[src/rtl/lfsr_pattern_counter.sv]
// LFSR pattern-hit counter: Fibonacci LFSR stepped on qualified TICK, NCH serial detectors, per-period hit total.
// Latency: every step updates LFSR_Q/HIT/COUNT/PERIOD_DONE on the CCLK edge that samples TICK (1 cycle).
// Backpressure: none; TICK is a free-running strobe, and a cycle without a step simply holds all state.
module lfsr_pattern_counter #(
  parameter int                    LFSR_W  = 10,
  parameter logic [LFSR_W-1:0]     TAPS    = 10'h240,
  parameter logic [LFSR_W-1:0]     SEED    = 10'h001,
  parameter int                    NCH     = 6,
  parameter logic [NCH*8-1:0]      CH_BIT  = 48'h05_04_03_02_01_00,
  parameter int                    PAT_LEN = 4,
  parameter logic [PAT_LEN-1:0]    PATTERN = 4'b1011,
  parameter int                    CNT_W   = 15
) (
  input  logic              CCLK,
  input  logic              RESET,
  input  logic              ENGAGE,
  input  logic              TICK,
  input  logic              CLR,
  output logic [LFSR_W-1:0] LFSR_Q,
  output logic [NCH-1:0]    HIT,
  output logic [CNT_W-1:0]  COUNT,
  output logic [CNT_W-1:0]  LAST_COUNT,
  output logic              PERIOD_DONE,
  output logic              SAT
);

  localparam int               FILL_W    = $clog2(PAT_LEN + 1);
  localparam logic [FILL_W-1:0] FILL_FULL = FILL_W'(PAT_LEN);
  localparam logic [CNT_W-1:0]  CNT_MAX   = {CNT_W{1'b1}};

  logic [LFSR_W-1:0]              lfsr_q, lfsr_d;
  logic [NCH-1:0][PAT_LEN-1:0]    hist_q, hist_d;
  logic [FILL_W-1:0]              fill_q, fill_d;
  logic [NCH-1:0]                 hit_q, hit_d;
  logic [CNT_W-1:0]               cnt_q, cnt_d;
  logic [CNT_W-1:0]               last_q, last_d;
  logic                           done_q, done_d;
  logic                           sat_q, sat_d;

  // Candidate values for a step, computed every cycle and only committed when step is high.
  logic                           step;
  logic                           fb;
  logic [LFSR_W-1:0]              lfsr_nx;
  logic [NCH-1:0]                 sel_bit;
  logic [NCH-1:0][PAT_LEN-1:0]    hist_nx;
  logic [FILL_W-1:0]              fill_nx;
  logic [NCH-1:0]                 hit_nx;
  logic [CNT_W-1:0]               cnt_inc;
  logic                           sat_nx;

  // Step datapath: LFSR advance, channel bit taps (pre-advance state), history shift, match and saturating count.
  always_comb begin
    step    = ENGAGE & TICK & ~CLR;
    fb      = ^(lfsr_q & TAPS);
    lfsr_nx = {lfsr_q[LFSR_W-2:0], fb};
    fill_nx = (fill_q == FILL_FULL) ? fill_q : fill_q + FILL_W'(1);
    sel_bit = '0;
    hist_nx = '0;
    hit_nx  = '0;
    for (int i = 0; i < NCH; i++) begin
      // Channel tap index is a parameter byte; decode it as a mux so the index width never matters.
      for (int b = 0; b < LFSR_W; b++) begin
        if (CH_BIT[i*8 +: 8] == 8'(b)) sel_bit[i] = lfsr_q[b];
      end
      hist_nx[i] = {hist_q[i][PAT_LEN-2:0], sel_bit[i]};
      // fill masks the zero-filled history until PAT_LEN real samples have been shifted in.
      hit_nx[i]  = (fill_nx == FILL_FULL) && (hist_nx[i] == PATTERN);
    end
    // Any number of simultaneous channel hits adds exactly one.
    cnt_inc = (cnt_q == CNT_MAX) ? cnt_q : cnt_q + CNT_W'(|hit_nx);
    sat_nx  = sat_q | (cnt_inc == CNT_MAX);
  end

  // Next-state selection: CLR dominates, then step; PERIOD_DONE is a single-cycle pulse.
  always_comb begin
    lfsr_d = lfsr_q;
    hist_d = hist_q;
    fill_d = fill_q;
    hit_d  = hit_q;
    cnt_d  = cnt_q;
    last_d = last_q;
    done_d = 1'b0;
    sat_d  = sat_q;
    if (CLR) begin
      lfsr_d = SEED;
      hist_d = '0;
      fill_d = '0;
      hit_d  = '0;
      cnt_d  = '0;
      sat_d  = 1'b0;
    end else if (step) begin
      lfsr_d = lfsr_nx;
      hist_d = hist_nx;
      fill_d = fill_nx;
      hit_d  = hit_nx;
      cnt_d  = cnt_inc;
      sat_d  = sat_nx;
      // Returning to SEED closes the period; history and fill carry on so patterns can straddle it.
      if (lfsr_nx == SEED) begin
        done_d = 1'b1;
        last_d = cnt_inc;
        cnt_d  = '0;
        sat_d  = 1'b0;
      end
    end
  end

  // State registers with asynchronous active-low reset.
  always_ff @(posedge CCLK or negedge RESET) begin
    if (!RESET) begin
      lfsr_q <= SEED;
      hist_q <= '0;
      fill_q <= '0;
      hit_q  <= '0;
      cnt_q  <= '0;
      last_q <= '0;
      done_q <= 1'b0;
      sat_q  <= 1'b0;
    end else begin
      lfsr_q <= lfsr_d;
      hist_q <= hist_d;
      fill_q <= fill_d;
      hit_q  <= hit_d;
      cnt_q  <= cnt_d;
      last_q <= last_d;
      done_q <= done_d;
      sat_q  <= sat_d;
    end
  end

  assign LFSR_Q      = lfsr_q;
  assign HIT         = hit_q;
  assign COUNT       = cnt_q;
  assign LAST_COUNT  = last_q;
  assign PERIOD_DONE = done_q;
  assign SAT         = sat_q;

endmodule

[config.mk]
export PLATFORM = ihp-sg13g2
export DESIGN_NAME = lfsr_pattern_counter
export DESIGN_NICKNAME = d
export VERILOG_FILES = /design/src/rtl/lfsr_pattern_counter.sv
export SDC_FILE = /design/constraint.sdc
export NUM_CORES = 1
export LEC_CHECK = 0
export ABC_AREA = 1
export BUFFER_PORTS_ARGS = -buffer_cell sg13g2_buf_2
export CAP_MARGIN = 40
export CORE_ASPECT_RATIO = 0.8
export CORE_MARGIN = 20
export CORE_UTILIZATION = 50
export DETAILED_ROUTE_END_ITERATION = 16
export PLACE_DENSITY = 0.7
export SYNTH_ARGS = -nofsm -noshare
export SYNTH_HDL_FRONTEND = slang
export SYNTH_SLANG_ARGS = --single-unit
[constraint.sdc]
create_clock -name CCLK -period 4.6 [get_ports CCLK]
set_clock_uncertainty 0.15 [all_clocks]
set_input_delay 0 -clock CCLK [delete_from_list [all_inputs] [get_ports CCLK]]
set_output_delay 0 -clock CCLK [all_outputs]
set_load 0.05 [all_outputs]
==> run metrics, run 1 <==
Metal3 Routed Length=4.635 mm; Clk pwr share=0.208; period utilization=0.4557; Register-to-Register Path Depth=14; maxcap violations=0; peak supply drop=about 0.0022 V; leading post-synthesis cells by cell area=dfrbpq_1 53%, nand2_1 12%, o21ai_1 7.7%, inv_1 4.7%, nand3_1 4.2%; final slew viol count=0; syn nets=between 300 and 400; Layout area overhead=16.60%; area share of the largest cell type after synthesis=0.5315; synth unique cells=24; CP Class=input pin to flop; Routed Metal2 length=approximately 4.5 mm; tap cells=0; Synth Warn #=1; Final setup viols=0; crit end category=flop; die area=roughly 19,000 µm²; largest net degree at the start of global routing=9; port bufs=52; r2r setup slk=2590 ps; clock-pin slew on the worst setup and hold paths=~40 ps; Cells after DPL=376; top-level port count=between 50 and 60; Min-Delay Path Depth=2; worst slack, placed=2614 ps; Final ANT Viol Nets=0; Internal Pwr Total=about 0.00070 W; Hold WC Path Type=flop to flop; n_diodes=0; Worst Setup Start Kind=input pin; placed wire-length estimate=roughly 7.5 mm; crit path max fanout=7; die span in x=about 150 µm; initial antenna violation count=0; Hold Slack=between 100 and 150 ps; RSZ-0062 raised after global routing=no; wire per inst=23.87 µm; Sink Count=between 50 and 60; number of global-route vias before repair=about 2,400; gpl congestion=between 0.4 and 0.5; largest area contributor in the netlist=dfrbpq_1; DR top layer=Metal5; nets@finish=between 300 and 400; CTS max path bufs=2; initial cell density of the core=0.5234; non-filler cells, final=roughly 400; Clk Latency, worst-skew pair=~240 ps; WL Metal4=~270 µm; GRT Total Usage=0.07092; Clock Tree Root=buf_4; DR DRC count=0; final worst-path setup slack=about 2500 ps; Via-to-Cell Ratio=5.863; Critical Path RT=approximately 4600 ps; Setup TNS=0 ps; Mapped Area=between 4000 and 5000 µm²; overall routed net length=roughly 9.4 mm; outcome=finished, final reports clean; share of power burned in registers=0.745; Pwr per Cell Area=approximately 150 nW/µm²; final hold viol count=0; hold_sp=LAST_COUNT[2]; reg2reg start=COUNT[6]; first-pass GRT wire length=roughly 15 mm; initial DRC count=just under 100; Seq/Total Area, Yosys=0.5315; core area=8981 µm²; via count=roughly 2,300; TritonCTS buffer count=9; #FFs+latches synth=51; Combinational Power Share=0.047; DP Area=5258 µm²; row count=22; Fmax achieved=roughly 0.48 GHz; leakage power=242.6 nW; Syn Inst Count=between 300 and 400; layout cell share with drive strength beyond 1=0.1878; CTS tree=done; Arrival @ worst endpoint=roughly 2000 ps; design area=~5500 µm²; switching share of power=0.1570; Slew headroom=0.8510; TritonRoute pass-1 iters=4; RR Endpoint=SAT; Resize count post-CTS=0; setup bufs post-CTS=0; Worst-Margin Slew=approximately 370 ps; htree depth=3; syn avg cell area=approximately 15 µm²; die span in y=126.7 µm; P_sw=approximately 0.00013 W; fin crit period=between 2000 and 2500 ps; grt ovf=0; worst setup path start=ENGAGE; Worst Hold End=LAST_COUNT[2]; pins over their fanout limit=0
## power by group through the flow
stage               Clock, W  Combinational, W  Sequential, W
global placement           0         0.0000374       0.000624
global route        0.000192         0.0000435       0.000615
floorplan                  0         0.0000160       0.000628
finish              0.000171         0.0000390       0.000615
detailed placement         0         0.0000373       0.000624
CTS                 0.000177         0.0000396       0.000615
## flip-flops by register name (all words and copies together), names as in the netlist
name	count
COUNT	15
fill_q	3
LAST_COUNT	15
PERIOD_DONE	1
HIT	6
LFSR_Q	10
SAT	1
## placed cells by master (no fill, tap or decap)
cell	Yosys	layout
nor4_2	1	1
nor2b_1	3	3
buf_4	0	9
a21oi_1	9	9
nand2b_1	2	2
xnor2_1	3	3
nor2_2	2	2
nor2_1	18	18
mux2_1	9	9
nand3b_1	1	1
a22oi_1	1	1
nand3_1	22	22
nor4_1	4	4
dfrbpq_1	51	51
o21ai_1	40	40
buf_2	1	52
nand2_1	75	75
nand2_2	3	3
nor3_1	12	12
nor2b_2	2	2
inv_2	2	2
buf_1	5	18
nor3_2	3	3
dlygate4sd3_1	0	4
inv_1	41	46
nand4_1	2	2
## layer usage
metal   track usage  vias up
Metal5            0        -
Metal4            0        2
Metal3       0.1262       54
Metal1            -     1219
Metal2       0.1613     1035
## repair_timing
action                                  4_1_cts  5_1_grt
hold endpoints to repair                     18        0
endpoints found under the setup margin        0        0
hold buffers                                  4        0
## Yosys cell counts
master / instances
a21oi_1: 9
a22oi_1: 1
buf_1: 5
buf_2: 1
dfrbpq_1: 51
inv_1: 41
inv_2: 2
mux2_1: 9
nand2_1: 75
nand2_2: 3
nand2b_1: 2
nand3_1: 22
nand3b_1: 1
nand4_1: 2
nor2_1: 18
nor2_2: 2
nor2b_1: 3
nor2b_2: 2
nor3_1: 12
nor3_2: 3
nor4_1: 4
nor4_2: 1
o21ai_1: 40
xnor2_1: 3
## critical path: stages
cell and delay [ps]:
dlygate4sd3_1 340, buf_2 70, nand2_1 40, dlygate4sd3_1 390, nor2_1 220, inv_1 140, nor2_1 330, buf_1 280
inv_1 120, o21ai_1 110
## stage by stage
stage	utilization	total power, W
finish	0.6103	0.0008256
global route	0.6103	0.0008503
CTS	0.6103	0.0008316
detailed placement	0.5855	0.0006609
global placement	0.5855	0.0006610
floorplan	-	0.0006440
## logic make-up (layout without fill, tap and decap cells)
family | count (synthesis) | after routing | synth area share
AO/OA/AOI/OAI | 50 | 50 | 0.09687
XOR/XNOR | 3 | 3 | 0.009263
buffers and inverters | 49 | 131 | 0.06021
flip-flops | 51 | 51 | 0.5315
multiplexers | 9 | 9 | 0.03474
AND/OR/NAND/NOR | 150 | 150 | 0.2675
## cell type report
cell class                      instances  area (µm²)
Sequential cell                        51        2498
Clock buffer                            9       130.6
Timing Repair Buffer                   74       667.7
Multi-Input combinational cell        212        1920
Clock inverter                          5       27.22
Fill cell                             487        3500
Inverter                               43       237.7
## worst max path at each step
stage	end	slack [ps]	cells after the start
2_1_floorplan	SAT	2750	13
3_3_place_gp	SAT	2620	14
3_5_place_dp	SAT	2610	14
4_1_cts	LAST_COUNT[1]	2480	10
5_1_grt	LAST_COUNT[1]	2300	10
6_report	LAST_COUNT[1]	2500	10
(Power assumes the default switching activity.)
==> inputs of run 2 (changes only) <==
Settings changed: ABC_AREA 1 to 0.
Clock period 4.6 ns to 2.1 ns, I/O delays scaled along.
==> run metrics, run 2 <==
Clk Latency, worst-skew pair=240 ps (about the same); area of the multi-input gates=2310 µm² (+20%); Post-synth top flop=dfrbpq_1; syn avg cell area=15.21 µm² (+0.91%); Critical Path RT=2070 ps (-2480 ps); Hold WC Path Type=flop to flop; Final ANT Viol Nets=0 (unchanged); die area=19,870 µm² (+5.6%); Cells after DPL=396 (+5.3%); outcome=finished, final reports clean; commonest non-fill, non-tap cell in the layout=buf_2; leading post-synthesis cells by cell area=dfrbpq_1 49%, o21ai_1 6.4%, nand2_1 6.1%, a21oi_1 6.1%, nor2_1 4.0%; final worst-path setup slack=281.8 ps (-2222 ps); RSZ-0062 raised after global routing=no; Mapped Area=5079 µm² (+8.0%); DR DRC count=0 (unchanged); nets@finish=417 (+5.3%); largest net degree at the start of global routing=9 (unchanged); crit-path cells=nand4_1 -> nor4_1 -> and4_1 -> nor2_1 -> a21oi_1 -> mux2_1; grt Metal3 use=0.1240 (-0.002205); Crit-path slowest cell=nand4_1; #FFs+latches synth=51 (unchanged); Final setup viols=0 (unchanged); gpl congestion=0.5150 (+4.1%); largest area contributor in the netlist=dfrbpq_1; clock-pin slew on the worst setup and hold paths=50 ps (about the same); grt Metal2 use=0.1638 (+0.002430); cell family with most CP delay=simple AND/OR/NAND/NOR gates; Via-to-Cell Ratio=6.296 (+7.4%); n_diodes=0 (unchanged); GRT Total Usage=0.07088 (about the same); final hold viol count=0 (unchanged); first-pass GRT wire length=16.29 mm (+9.5%); most common cell in the synthesized netlist=dfrbpq_1; grt ovf=0 (unchanged); CP Class=flop to flop; fin crit period=~1800 ps; Synth Warn #=1 (unchanged); Setup TNS=0 ps (unchanged); Syn Inst Count=334 (+7.1%); wire per inst=25.01 µm (+4.8%); die span in x=152.7 µm (+2.9%); Slew headroom=0.8528 (+0.001871); number of global-route vias before repair=2,631 (+9.4%); Pwr per Cell Area=303.1 nW/µm² (+100%); initial DRC count=134 (+35%); buffers and inverters on the worst path=0 (-6); non-filler cells, final=415 (+5.3%); setup bufs post-CTS=0 (unchanged); pins over their fanout limit=0 (unchanged); register area=2498 µm² (unchanged); period utilization=0.8658; final slew viol count=0 (unchanged); maxcap violations=0 (unchanged); Layout area overhead=14.86%; htree depth=3 (unchanged); worst slack, placed=364.4 ps (-2249 ps); layout cell share with drive strength beyond 1=0.1590 (-0.02878); top-level port count=53 (unchanged); Sink Count=51 (unchanged); CTS tree=done; leakage power=271.8 nW (+12%); Fmax achieved=~0.55 GHz; most frequent cells in the layout=52 x buf_2, 51 x dfrbpq_1, 43 x nand2_1; peak supply drop=0.005712 V (+160%); area share of the largest cell type after synthesis=0.4920 (-0.03947); most crowded layer after global routing=Metal2; synth unique cells=31 (+29%); placed wire-length estimate=8.073 mm (+7.2%); crit path max fanout=7 (unchanged); Arrival @ worst endpoint=1790 ps (-250 ps); overall routed net length=10.38 mm (+10%); most instantiated cells after synthesis=51 x dfrbpq_1, 43 x nand2_1, 36 x o21ai_1; Worst Setup Start Kind=flop; via count=2,613 (+13%); TritonCTS buffer count=9 (unchanged); Resize count post-CTS=0 (unchanged); crit end category=flop; Metal4 Use GR=0 (unchanged); CTS max path bufs=2 (unchanged); die span in y=130.1 µm (+2.7%); cts hold-fix bufs=5 (+1); syn nets=339 (+6.9%); Seq/Total Area, Yosys=0.4920 (-0.03947); port bufs=52 (unchanged); initial cell density of the core=0.5201 (-0.003367); Fillers=530 (+8.8%); initial antenna violation count=0 (unchanged); TritonRoute pass-1 iters=4 (unchanged); slowest stage delay, CP=360 ps (-30 ps); Clock Tree Root=buf_4; row count=23 (+4.5%); tap cells=0 (unchanged); core area=9765 µm² (+8.7%); Worst-Margin Slew=369.0 ps (-4.691 ps)
-- run 2: cell types whose count changed after synthesis, moves of 8 or more --
cell / before / now
nand2_1: 75 / 43
nor2b_1: 3 / 13
a21oi_1: 9 / 34
inv_1: 41 / 19
and2_1: 0 / 9
nand3_1: 22 / 14
nor2_1: 18 / 28
nand4_1: 2 / 10
buf_1: 5 / 14
-- run 2: area by class of cell --
| class | instances | share of cell area |
|---|---|---|
| Clock inverter | 5 | 0.004666 |
| Timing Repair Buffer | 86 | 0.1309 |
| Inverter | 19 | 0.01773 |
| Sequential cell | 51 | 0.4283 |
| Clock buffer | 9 | 0.02240 |
| Multi-Input combinational cell | 245 | 0.3960 |
-- run 2: cells by family after synthesis --
kind of cell,count (synthesis),synth area share
AND/OR/NAND/NOR,151,0.2662
AO/OA/AOI/OAI,83,0.1550
flip-flops,51,0.4920
buffers and inverters,38,0.05324
XOR/XNOR,8,0.02287
multiplexers,3,0.01072
-- run 2: worst paths after layout --
| kind | start | endpoint | slack [ps] | cells past startpoint |
|---|---|---|---|---|
| hold reg to reg | LAST_COUNT[2] | LAST_COUNT[2] | 130 | 2 |
| max in group asynchronous | RESET | LAST_COUNT[8] | 1020 | 4 |
| hold / removal | LAST_COUNT[2] | LAST_COUNT[2] | 130 | 2 |
| setup / recovery | COUNT[6] | LAST_COUNT[5] | 280 | 6 |
| setup reg to reg | COUNT[6] | LAST_COUNT[5] | 280 | 6 |
| min in group asynchronous | RESET | COUNT[7] | 200 | 2 |
-- run 2: stage by stage --
| step | cell area, µm² | utilization | hold slack, ps | total power, W |
|---|---|---|---|---|
| 5_1_grt | 5833 | 0.5974 | 149.3 | 0.001821 |
| 3_3_place_gp | 5594 | 0.5728 | 36.81 | 0.001406 |
| 2_1_floorplan | 5079 | - | -52.99 | 0.001372 |
| 6_report | 5833 | 0.5974 | 133.7 | 0.001768 |
| 4_1_cts | 5833 | 0.5974 | 136.0 | 0.001782 |
| 3_5_place_dp | 5594 | 0.5728 | 38.74 | 0.001408 |
-- run 2: power breakdown --
part	total, W	switching, W	internal, W
Clock	0.000373	0.000208	0.000165
Sequential	0.00131	0.00000618	0.00131
Combinational	0.0000828	0.0000578	0.0000249
Total	0.00177	0.000272	0.00150
-- run 2: metal layers --
metal	vias up	routed length, µm
Metal5	-	0
Metal4	0	231
Metal3	56	5071
Metal2	1205	5078
Metal1	1352	-
-- run 2: worst min-delay path: stages (launching register included) --
cell,delay (ps)
dfrbpq_1,180
nand2_1,30
o21ai_1,40
==> inputs of run 3 (changes only) <==
--- a/config.mk
+++ b/config.mk
@@ -9,3 +9,3 @@
 export BUFFER_PORTS_ARGS = -buffer_cell sg13g2_buf_2
-export CAP_MARGIN = 40
+export CAP_MARGIN = 10
 export CORE_ASPECT_RATIO = 0.8
==> constraint.sdc (replaced) <==
create_clock -name CCLK -period 2.1 [get_ports CCLK]
set_clock_uncertainty 0.15 [all_clocks]
set_input_delay 0.105 -clock CCLK [delete_from_list [all_inputs] [get_ports CCLK]]
set_output_delay 0.105 -clock CCLK [all_outputs]
set_load 0.05 [all_outputs]
==> run metrics, run 3 (synthesized netlist as in run 2, its figures left out) <==
htree depth=3 (unchanged); number of global-route vias before repair=2,681 (+1.9%); first-pass GRT wire length=16.68 mm (+2.4%); crit end category=flop; most crowded layer after global routing=Metal2; Worst-Margin Slew=410.2 ps (+41.21 ps); commonest non-fill, non-tap cell in the layout=buf_2; Register-to-Register Path Depth=6 (unchanged); CP Class=flop to flop; Cells after DPL=397 (+0.25%); core area=9765 µm² (unchanged); leakage power=266.4 nW (-2.0%); n_diodes=0 (unchanged); die span in y=130.1 µm (unchanged); Resize count post-CTS=0 (unchanged); Hold WC Path Type=input pin to flop; area of the multi-input gates=2310 µm² (unchanged); Slew headroom=0.8364 (-0.01644); die area=19,870 µm² (unchanged); grt Metal3 use=0.1282 (+0.004175); largest net degree at the start of global routing=9 (unchanged); Fmax achieved=0.5545 GHz (+0.81%); GRT Total Usage=0.07221 (+0.001337); reg2reg start=COUNT[2]; CTS tree=done; initial DRC count=118 (-12%); crit-path cells=nand4_1 -> nor4_1 -> and4_1 -> nor2_1 -> a21oi_1 -> mux2_1; Final setup viols=0 (unchanged); Pwr per Cell Area=306.6 nW/µm² (+1.2%); buffers and inverters on the worst path=0 (unchanged); non-filler cells, final=413 (-0.48%); Tot Pwr=0.001776 W (+0.45%); register area=2498 µm² (unchanged); DP Area=5601 µm² (+0.13%); Arrival @ worst endpoint=1780 ps (about the same); die span in x=152.7 µm (unchanged); Layout area overhead=14.04%; TritonRoute pass-1 iters=4 (unchanged); Worst Setup Start Kind=flop; CTS max path bufs=2 (unchanged); RSZ-0062 raised after global routing=no; Clock Tree Root=buf_4; maxcap violations=0 (unchanged); grt Metal2 use=0.1645 (+0.0006843); tap cells=0 (unchanged); cell family with most CP delay=simple AND/OR/NAND/NOR gates; gpl congestion=0.5137 (-0.25%); crit path max fanout=8 (+1); Worst Hold End=LFSR_Q[3]; Min-Delay Path Depth=4 (+2); most frequent cells in the layout=52 x buf_2, 51 x dfrbpq_1, 43 x nand2_1; design area=5792 µm² (-0.72%); Crit-path slowest cell=nand4_1; Clk Latency, worst-skew pair=240 ps (about the same); Metal4 Use GR=0 (unchanged); final hold viol count=0 (unchanged); hold_sp=ENGAGE; layout cell share with drive strength beyond 1=0.1598 (+0.0007702); row count=23 (unchanged); Fillers=561 (+5.8%); Critical Path RT=2070 ps (about the same); r2r setup slk=300 ps (about the same); nets@finish=415 (-0.48%); outcome=finished, final reports clean; via count=2,576 (-1.4%); DR DRC count=0 (unchanged); placed wire-length estimate=8.056 mm (-0.21%); Sink Count=51 (unchanged); Via-to-Cell Ratio=6.237 (-0.94%); Setup TNS=0 ps (unchanged); peak supply drop=0.003160 V (-45%); overall routed net length=10.43 mm (+0.42%); Hold Slack=70.56 ps (-63.18 ps); Final ANT Viol Nets=0 (unchanged); RR Endpoint=LAST_COUNT[5]; clock-pin slew on the worst setup and hold paths=50 ps (about the same); final slew viol count=0 (unchanged); TritonCTS buffer count=9 (unchanged); period utilization=0.8588 (-0.006971); initial antenna violation count=0 (unchanged); top-level port count=53 (unchanged); slowest stage delay, CP=350 ps (about the same); wire per inst=25.24 µm (+0.91%); initial cell density of the core=0.5201 (unchanged); fin crit period=1804 ps (-14.64 ps); port bufs=52 (unchanged); grt ovf=0 (unchanged); pins over their fanout limit=0 (unchanged)
run 3: changes by cell type in the layout (fill, tap and decap cells not counted):
cell and delta:
buf_1 +1, dlygate4sd3_1 -3
run 3: layout make-up:
type | instances | share of cell area
sequential | 51 | 0.4314
multi-input combinational | 245 | 0.3988
timing repair buffer | 84 | 0.1247
clock buffer | 9 | 0.02256
inverter | 19 | 0.01786
clock inverter | 5 | 0.004699
run 3: repair_timing:
| action | in CTS | in global routing |
|---|---|---|
| setup endpoints to repair | 0 | 0 |
| setup buffers | 0 | 0 |
| hold endpoints to repair | 9 | 0 |
| hold buffers | 2 | 0 |
run 3: how the worst max path moves through the flow:
| stage | startpoint | end | slack, ps | depth (start not counted) |
|---|---|---|---|---|
| after detailed placement | COUNT[6] | LAST_COUNT[5] | 350 | 6 |
| final | COUNT[2] | LAST_COUNT[5] | 300 | 6 |
| after floorplan | COUNT[6] | COUNT[12] | 400 | 7 |
| after global placement | COUNT[6] | LAST_COUNT[5] | 370 | 6 |
| after global routing | COUNT[6] | LAST_COUNT[5] | 180 | 6 |
| after CTS | COUNT[6] | LAST_COUNT[5] | 330 | 6 |
run 3: power by group:
group	switching (W)	internal, W
clock network	0.000219	0.000165
logic	0.0000575	0.0000222
registers	0.00000625	0.00131
total	0.000283	0.00149
run 3: through the flow:
| stage | setup WS (ps) | utilization |
|---|---|---|
| 3_3_place_gp | 368.0 | 0.5736 |
| 4_1_cts | 325.8 | 0.5931 |
| 6_report | 296.4 | 0.5931 |
| 5_1_grt | 176.8 | 0.5931 |
| 3_5_place_dp | 350.8 | 0.5736 |
| 2_1_floorplan | 395.6 | - |
run 3: routing by layer:
layer / share of wire / wire [µm] / vias up
Metal1: - / - / 1348
Metal2: 0.49 / 5135 / 1204
Metal3: 0.49 / 5154 / 22
Metal4: 0.012 / 129 / 2
Metal5: 0.00048 / 5 / -
run 3: worst reg2reg max path, stage by stage (launching register included):
cell      delay [ps]
dfrbpq_1         270
nand4_1          350
nor4_1           250
and4_1           340
nor2_1            70
a21oi_1          130
mux2_1           120
